<file path="src/rtl/salsa_r.sv">
// Salsa20 add-rotate primitive: out = ROTL(a + b, sh), registered.
// Define SALSA_R_PIPE2_EN to split add and rotate into two registered stages.
module salsa_r #(
  parameter int WIDTH = 32,
  parameter int SHW   = 5
) (
  input  logic             clk,
  input  logic             rst,
  input  logic             in_valid,
  input  logic [WIDTH-1:0] a,
  input  logic [WIDTH-1:0] b,
  input  logic [SHW-1:0]   sh,
  output logic             out_valid,
  output logic [WIDTH-1:0] out
);

  // Circular left rotate; a right shift of WIDTH yields zero, so sh=0 passes x through.
  function automatic logic [WIDTH-1:0] rotl(input logic [WIDTH-1:0] x,
                                             input logic [SHW-1:0]   s);
    return (x << s) | (x >> (WIDTH - int'(s)));
  endfunction

  logic [WIDTH-1:0] sum;
  assign sum = a + b;

`ifdef SALSA_R_PIPE2_EN
  logic             vld_p0;
  logic [WIDTH-1:0] sum_p0;
  logic [SHW-1:0]   sh_p0;
  logic             vld_p1;
  logic [WIDTH-1:0] res_p1;

  always_ff @(posedge clk) begin
    if (rst) begin
      vld_p0 <= 1'b0;
      sum_p0 <= '0;
      sh_p0  <= '0;
      vld_p1 <= 1'b0;
      res_p1 <= '0;
    end else begin
      // p0: modular sum and rotate amount
      vld_p0 <= in_valid;
      if (in_valid) begin
        sum_p0 <= sum;
        sh_p0  <= sh;
      end
      // p1: rotated result, held while no new op arrives
      vld_p1 <= vld_p0;
      if (vld_p0) begin
        res_p1 <= rotl(sum_p0, sh_p0);
      end
    end
  end

  assign out_valid = vld_p1;
  assign out       = res_p1;
`else
  logic             vld_p0;
  logic [WIDTH-1:0] res_p0;

  always_ff @(posedge clk) begin
    if (rst) begin
      vld_p0 <= 1'b0;
      res_p0 <= '0;
    end else begin
      // p0: add and rotate in one stage, held while no new op arrives
      vld_p0 <= in_valid;
      if (in_valid) begin
        res_p0 <= rotl(sum, sh);
      end
    end
  end

  assign out_valid = vld_p0;
  assign out       = res_p0;
`endif

endmodule

</file>
<file path="config.mk">
export PLATFORM = ihp-sg13g2
export DESIGN_NAME = salsa_r
export DESIGN_NICKNAME = d
export VERILOG_FILES = /design/src/rtl/salsa_r.sv
export SDC_FILE = /design/constraint.sdc
export NUM_CORES = 1
export LEC_CHECK = 0
export ABC_CLOCK_PERIOD_IN_PS = 2190
export BUFFER_PORTS_ARGS = -buffer_cell sg13g2_buf_2
export CORE_ASPECT_RATIO = 0.6
export CORE_MARGIN = 20
export CORE_UTILIZATION = 56
export CTS_CLUSTER_SIZE = 7
export DETAILED_ROUTE_END_ITERATION = 6
export PLACE_DENSITY = 0.87
export SLEW_MARGIN = 30
export SYNTH_ARGS = -nofsm -noshare
export SYNTH_HDL_FRONTEND = slang
export SYNTH_SLANG_ARGS = --single-unit
</file>
<file path="constraint.sdc">
create_clock -name clk -period 2.19 [get_ports clk]
set_input_delay 0.1095 -clock clk [delete_from_list [all_inputs] [get_ports clk]]
set_output_delay 0.1095 -clock clk [all_outputs]
set_load 0.05 [all_outputs]
</file>
======== Yosys cells after proc, flatten, opt, wreduce, memory -nomap -nowiden ========
Index checks and enable logic that the tools add are counted.
Widths: inputs -> output; s select.
cells by class
  $add $sub $neg .......................... 2
  shift operators ......................... 2
  bitwise gates (word level) .............. 1
operators by type and width
  operator             count
  $add 32x32->32       1
  $or 32x32->32        1
  $shl 32x5->32        1
  $shr 32x32->32       1
  $sub 6x5->7 const A  1
storage, ports and cells
  register bits after elaboration ......... 33
  input bits .............................. 72
  output and inout bits ................... 33
  logic and storage cells ................. 7

======== Logic depth before layout (Yosys ltp) ========
Gate-level depths: netlist (run 1).
  depth after elaboration ................. 3
  depth in mapped cells ................... 19
  depth with buffers taken out ............ 13

======== Least setup slack after synthesis (run 1) ========
OpenSTA, ideal clock, no wires.
  path kind ............................... input -> register
  start point ............................. in b[9]
  end point ............................... reg res_p0[22] (netlist: out[22])
  setup time .............................. 122 ps
  data arrival time ....................... 2120 ps
  required time ........................... 2068 ps
  slack ................................... -51 ps
  stages on the path ...................... 19
  buffers on the path ..................... 6
  path through ............................ buf_1 > and2_1 > a221oi_1 > and4_1 > buf_4 > a221oi_1 > buf_2 > or2_1 > buf_2 > buf_4 > nand4_1 > nand4_1 > buf_1 > a21o_1 > a21o_1 > a221oi_1 > a221oi_1 > o21ai_1 > nor2b_1
on the way
  word-level cells in the longest chain between the ends .. 3
  elaborated cells between the ends (all ways) .. 4
  those cells by class .................... add/sub: 1; shift: 2; bitwise: 1
RTL lines
  item                                             line  RTL
  start, declared                                  11    input logic [WIDTH-1:0] b,
  $add 32x32->32 *                                 24    assign sum = a + b;
  $shr 32x32->32 or $shl 32x5->32 (tied branches)  20    return (x << s) | (x >> (WIDTH - int'(s)));
  $or 32x32->32 *                                  20
  end signal, assigned                             69    res_p0 <= rotl(sum, sh);
  end, declared                                    59    logic [WIDTH-1:0] res_p0;
Mark *: on every way between the ends. The rest lies on a longest branch, timed or not.
A chain may end at the register's enable or synchronous reset.

======== Final worst setup path (run 1) ========
  start point ............................. in a[1]
  end point ............................... reg res_p0[14] (netlist: out[14])
on the way
  word-level cells in the longest chain between the ends .. 3
  elaborated cells between the ends (all ways) .. 4
  those cells by class .................... add/sub: 1; shift: 2; bitwise: 1
RTL lines
  item                                             line  RTL
  start, declared                                  10    input logic [WIDTH-1:0] a,
  $add 32x32->32 *                                 24
  $shr 32x32->32 or $shl 32x5->32 (tied branches)  20
  $or 32x32->32 *                                  20
Marked as above.

==> flow_summary.toml, run 1 <==
[outcome]
status = "finished with violations"
violations = "negative setup slack"

[cells_and_area]
fin_nets = 1885
instances_no_fill = 1818
area_delta_synth_final_pct = 30.56
nFillCells = 1110
diodes = 0
fin_area_um2 = 19250
post_route_cells_drive_above_1_share_pct = 14.08

[sta]
fin_crit_ns = 2.499
fanout_violations = 0
setup_ws_ns = -0.3089
max_freq_ghz = 0.4002
drv_slew = 0
setup_viol = 32
rsz0062_at_grt = "yes"
relSlewSlack_pct = 82.51
clock_skew_ns = 0
whs_ns = 0.1287
fin_crit_sh_pct = 114.1
finalHoldViolations = 0
worst_pin_slew_ns = 0.4386

[floorplan]
die_x_um = 249.5
num_tap_cells = 0
initial_core_util_pct = 58.25
num_rows = 32
die_h_um = 165.7
io_pins = 105
dieArea_um2 = 41340
core_um2 = 25310

[worst_hold_path]
hp-class = "primary input to register"
hp-start = "rst"
min_to = "out[31]"
hold_depth = 2

[pwr]
leakage_nw = 523.4
ir_drop_v = 0.003358
powerDensity_nw_per_um2 = 200.5
totalPowerFinal_mw = 3.859

[worst_setup_path]
worst_r2r_endpoint = "out[30]"
required_ns = 2.20
rrSetupSlack_ns = 1.58
r2r_cells = 4
critical_path_arrival_ns = 2.51
cp-start-kind = "primary input"
cp_max_fo = 3
crit_type = "primary input to register"
r2r_start = "out[30]"
endpoint_kind = "register"

[clock_network]
clk_latency_ns = 0.17
cts_tree = "done"
clockBufferDepth = 2
clockRootBuffer = "buf_8"
cts.sinks = 33
cts_buffers = 9
cts.clk_slew.worst_paths_ns = 0.03
htree_levels = 3
cts_hold_buf = 0

[routing]
drc = 0
dr_total_vias = 12920
wl_metal2_mm = 20.88
wirelength_mm = 52.77
drtIter0Drc = 1615
ant_nets = 0
firstDrtPassIters = 5
routedWlPerCell_um = 29.03
wl_metal4_mm = 7.049
metal3WireLength_mm = 23.03
via_per_inst = 7.105

[placement]
hpwl_mm = 41.46
place_area_um2 = 17960
placed_cells = 1745
place_congestion = 0.6609
portBuffers = 104
dp_slack_ns = -0.3882

[global_route]
antenna_found_initial = 0
grt_usage_pct = 15.82
grt_pass1_vias = 11630
grt_pass1_wl_mm = 78.72
overflow = 0
grt_max_degree = 9

[logic_synthesis]
avgSynthCellArea_um2 = 11.40
synthFlopType = "dfrbpq_1"
synth-seq-cells = 33
ys_types = 40
syn_inst = 1293
synth_warnings = 1
synth_top_area_cell = "dfrbpq_1"
ys_seq_area_share_pct = 10.96
synth_area_um2 = 14750
synth_area_leaders = "dfrbpq_1 11%, o21ai_1 9.2%, a21oi_1 7.1%"
synth.top_cell.area_share_pct = 10.96

[flow_run]
drv_cap = 0
==> registers in the layout, summed over array words and instances, names as in the netlist <==
| register | flops |
|---|---|
| out | 32 |
| out_valid | 1 |
==> layout by cell type, fill, tap and decap left out, drive strengths merged <==
cell type,count
a21o,41
a21oi,116
a221oi,62
a22oi,34
and2,34
and3,24
and4,13
buf,620
dfrbpq,33
inv,54
mux2,42
mux4,17
nand2,116
nand2b,21
nand3,58
nand3b,6
nand4,22
nor2,131
nor2b,15
nor3,50
nor4,17
o21ai,150
or2,22
or3,10
or4,3
tiehi,33
xnor2,42
xor2,32
==> worst max-delay path by stage <==
| stage | from | end | slack, ns |
|---|---|---|---|
| floorplan | a[0] | out[22] | 0.0007 |
| global placement | b[3] | out[3] | -0.24 |
| detailed placement | a[3] | out[3] | -0.39 |
| CTS | b[1] | out[5] | -0.07 |
| global route | a[1] | out[14] | -0.35 |
| finish | a[1] | out[14] | -0.31 |
==> metal layers <==
| metal | vias to the layer above | track usage (%) | part of all wire, % |
|---|---|---|---|
| Metal1 | 5717 | - | - |
| Metal2 | 5637 | 35.57 | 40 |
| Metal3 | 1406 | 26.67 | 44 |
| Metal4 | 156 | 0.9489 | 13 |
| Metal5 | - | 0.9212 | 3.4 |
==> synth_stat cells, types with 22 or more instances <==
cell      number
a21o_1        41
a21oi_1      115
a221oi_1      62
a22oi_1       34
and2_1        34
and3_1        24
buf_1         83
buf_2         22
dfrbpq_1      33
inv_1         45
mux2_1        40
nand2_1      116
nand3_1       58
nand4_1       22
nor2_1       129
nor3_1        48
o21ai_1      150
or2_1         22
xnor2_1       42
xor2_1        32
==> cells by family (layout without fill, tap and decap cells) <==
group           Yosys count  after routing  share of synthesized area, %
xor+xnor                 74             74                         7.285
flops                    33             33                         10.96
simple gates            542            542                         32.63
buf+inv                 181            674                         10.94
mux                      59             59                         9.586
compound gates          403            403                         28.54
other cells               1             33                       0.04922
==> critical path: stages <==
cell and delay, ns:
buf_16 0.05, nor2_1 0.05, nor4_2 0.20, o21ai_1 0.11, buf_4 0.10, a221oi_1 0.25, or2_1 0.17, buf_1 0.11
nand4_1 0.16, buf_4 0.14, a21oi_2 0.09, or2_1 0.13, xor2_1 0.20, buf_2 0.14, and2_1 0.10, buf_1 0.08
a21oi_2 0.06, and2_1 0.09, a221oi_1 0.17
==> per-stage QoR <==
| stage | setup TNS [ns] | util [%] |
|---|---|---|
| 2_1_floorplan | 0 | - |
| 3_3_place_gp | -4.866 | 70.96 |
| 3_5_place_dp | -9.728 | 70.96 |
| 4_1_cts | -0.8887 | 74.05 |
| 5_1_grt | -8.669 | 76.05 |
| 6_report | -7.136 | 76.05 |
==> area by class of cell <==
type                    count  area (µm²)  share of cell area [%]
repair buffers            611        5124                   26.61
flip-flops and latches     33        1617                   8.397
tie cells                  33       239.5                   1.244
clock inverters             7       38.10                  0.1979
multi-input cells        1078       11760                   61.06
inverters                  47       266.7                   1.385
clock buffers               9       212.3                   1.103
==> what timing repair did <==
item / in CTS / in global routing
endpoints found under the setup margin: 32 / 32
hold endpoints to repair: 0 / 0
resized for setup: 51 / 51
pin swaps: 69 / 59
setup buffers: 36 / 32
==> report_power, final <==
part,internal (mW),total [mW],switching [mW]
Combinational,1.00,2.45,1.45
Clock,0.311,0.496,0.185
Sequential,0.891,0.913,0.0223
(Power assumes the default switching activity.)
==> run 2: changes to the inputs <==
--- a/config.mk
+++ b/config.mk
@@ -5,14 +5,16 @@
 export SDC_FILE = /design/constraint.sdc
 export NUM_CORES = 1
 export LEC_CHECK = 0
+export ABC_AREA = 1
 export ABC_CLOCK_PERIOD_IN_PS = 2190
 export BUFFER_PORTS_ARGS = -buffer_cell sg13g2_buf_2
 export CORE_ASPECT_RATIO = 0.6
 export CORE_MARGIN = 20
-export CORE_UTILIZATION = 56
+export CORE_UTILIZATION = 55
 export CTS_CLUSTER_SIZE = 7
 export DETAILED_ROUTE_END_ITERATION = 6
-export PLACE_DENSITY = 0.87
+export GPL_ROUTABILITY_DRIVEN = 0
+export PLACE_DENSITY = 0.88
 export SLEW_MARGIN = 30
 export SYNTH_ARGS = -nofsm -noshare
 export SYNTH_HDL_FRONTEND = slang
==> run 2 against run 1 <==
The run still ends with negative setup slack unresolved. Setup slack worse by 0.65 ns. Register-to-register slack better by 0.11 ns. First-iteration DRC count is 33% lower. Final cell count is 20% lower. Sequential power is 1% lower. Via count is 27% lower. Synthesized cell count is 23% lower. Fmax is 21% lower. Clock skew stayed put. Count of clock-buffer cells in the layout stayed put. Critical endpoint is now out[22].
==> flow_summary.toml, run 2 <==
[logic_synthesis]
ys_types = 34
synth.top_cell.area_share_pct = 16.29
ys_seq_area_share_pct = 15.57
synth-seq-cells = 33
synth_top_area_cell = "nand2_1"
syn_inst = 1001
avgSynthCellArea_um2 = 10.37
synth_area_um2 = 10380
post-synth-top-count-cell = "nand2_1"
synth_warnings = 1
synth_commonest_cells = "233 x nand2_1, 154 x a21oi_1, 90 x o21ai_1, 77 x nor2_1, 60 x inv_1"
synth_area_leaders = "nand2_1 16%, dfrbpq_1 16%, a21oi_1 13%"
synthFlopType = "dfrbpq_1"

[cells_and_area]
nFillCells = 776
area_delta_synth_final_pct = 39.18
largest_reg_flops = 32
layout_commonest_cell = "buf_1"
final_cell_mix = "337 x buf_1, 181 x nand2_1, 121 x buf_2, 102 x a21oi_1, 99 x nand2_2"
fin_nets = 1521
multi_input_area_um2 = 8212
regArea_um2 = 1617
instances_no_fill = 1454
post_route_cells_drive_above_1_share_pct = 23.66
diodes = 0
utilization_pct = 79.95

[outcome]
violations = "negative setup slack"
status = "finished with violations"

[worst_setup_path]
crit_top_cell = "nand2_2"
cp-start-kind = "primary input"
cp.buffers_inverters = 1
critical_path_arrival_ns = 3.18
slowest_stage = "nand3_1"
critPathMaxStageDelay_ns = 0.22
required_ns = 2.23
cp_max_fo = 3
crit_type = "primary input to register"
endpoint_kind = "register"
critPathTopFamily = "simple AND/OR/NAND/NOR gates"

[routing]
metal3WireLength_mm = 15.16
ant_nets = 0
wirelength_mm = 37.39
drtIter0Drc = 1088
wl_metal2_mm = 15.28
firstDrtPassIters = 5
dr_total_vias = 9378
routedWlPerCell_um = 25.72
wl_metal4_mm = 6.002
via_per_inst = 6.450
topRoutingLayerUsed = "Metal5"
drc = 0

[sta]
clock_skew_ns = 0
drv_slew = 0
fin_crit_sh_pct = 143.6
fanout_violations = 0
setup_viol = 32
max_freq_ghz = 0.3180
finalHoldViolations = 0
fin_crit_ns = 3.145
setup_ws_ns = -0.9548
relSlewSlack_pct = 78.03
worst_pin_slew_ns = 0.5510
rsz0062_at_grt = "yes"

[floorplan]
die_h_um = 146.4
initial_core_util_pct = 57.44
num_rows = 27
num_tap_cells = 0
dieArea_um2 = 31830
core_um2 = 18080
io_pins = 105
die_x_um = 217.4

[clock_network]
clk_latency_ns = 0.17
clockRootBuffer = "buf_8"
cts_tree = "done"
cts.clk_slew.worst_paths_ns = 0.03
cts_buffers = 9
clockBufferDepth = 2
htree_levels = 3
cts.sinks = 33

[global_route]
grt_pass1_vias = 8757
overflow = 0
antenna_found_initial = 0
grt_pass1_wl_mm = 55.88
grt_max_degree = 9
grt_usage_pct = 14.86

[pwr]
switching_power_mw = 1.289
internal-power_mw = 1.870
leakage_nw = 340.1
clock_power_share_pct = 15.6
comb_power_share_pct = 55.9
ir_drop_v = 0.005304
seqPwrFrac_pct = 28.5
powerDensity_nw_per_um2 = 218.7
switching_share_pct = 40.80

[worst_hold_path]
hp-class = "primary input to register"

[placement]
hpwl_mm = 24.84
placed_cells = 1299
portBuffers = 104

[flow_run]
drv_cap = 0
## run 2: cell count changes after synthesis, moves of 31 or more
| cell | before | now |
|---|---|---|
| nand2_1 | 116 | 233 |
| o21ai_1 | 150 | 90 |
| nor2_1 | 129 | 77 |
| nand2_2 | 0 | 47 |
| buf_1 | 83 | 38 |
| a221oi_1 | 62 | 18 |
| nor3_1 | 48 | 4 |
| a21oi_1 | 115 | 154 |
| a21o_1 | 41 | 3 |
| a22oi_1 | 34 | 2 |
| mux2_1 | 40 | 9 |
## run 2: logic make-up (layout without fill, tap and decap cells)
family	Yosys count	after routing	share of synthesized area (%)
XOR/XNOR	35	35	4.893
buffers and inverters	124	545	10.73
multiplexers	10	10	1.765
AND/OR/NAND/NOR	525	525	41.73
other	1	33	0.06989
AO/OA/AOI/OAI	273	273	25.25
flip-flops	33	33	15.57
## run 2: what timing repair did
item,4_1_cts,5_1_grt
setup buffers,145,38
endpoints found under the hold margin,0,0
endpoints found under the setup margin,32,32
resized for setup,75,73
hold buffers,0,0
pin swaps,43,65
## run 2: layout make-up
cell class	count	area share (%)
tie	33	1.657
clock inverter	7	0.2637
multi-input combinational	843	56.82
clock buffer	9	1.469
inverter	63	2.511
timing repair buffer	466	26.09
sequential	33	11.19
## run 2: per-layer routing
metal | up-vias | GRT usage, %
Metal4 | 108 | 4.112
Metal2 | 4109 | 34.13
Metal1 | 4195 | -
Metal3 | 966 | 22.51
Metal5 | - | 0.5294
## run 2: through the flow
stage | setup TNS, ns | setup slack, ns | hold slack, ns | power [mW] | instance area, µm²
2_1_floorplan | -11.71 | -0.4373 | 0.1622 | 1.842 | 10650
3_3_place_gp | -21.81 | -0.7599 | 0.2377 | 2.240 | 12470
3_5_place_dp | -26.37 | -0.9233 | 0.2450 | 2.283 | 12470
4_1_cts | -18.50 | -0.6394 | 0.06155 | 2.939 | 14130
5_1_grt | -32.57 | -1.085 | 0.06131 | 3.305 | 14450
6_report | -27.67 | -0.9548 | 0.07149 | 3.160 | 14450
## run 2: power by group through the flow
stage	sequential [mW]	combinational [mW]	clock (mW)
floorplan	0.991	0.851	0
global placement	0.906	1.33	0
detailed placement	0.907	1.38	0
CTS	0.901	1.55	0.491
global route	0.905	1.88	0.522
finish	0.902	1.77	0.492
## run 2: path summary, 6_finish.rpt
path,from,to,slack (ns),cells after the start
worst max-delay path,b[0],out[22],-0.95,40
worst min-delay path,rst,out[0],0.07,2
worst max register to register,out[8],out[8],1.69,2
worst min register to register,out[0],out[0],0.31,2
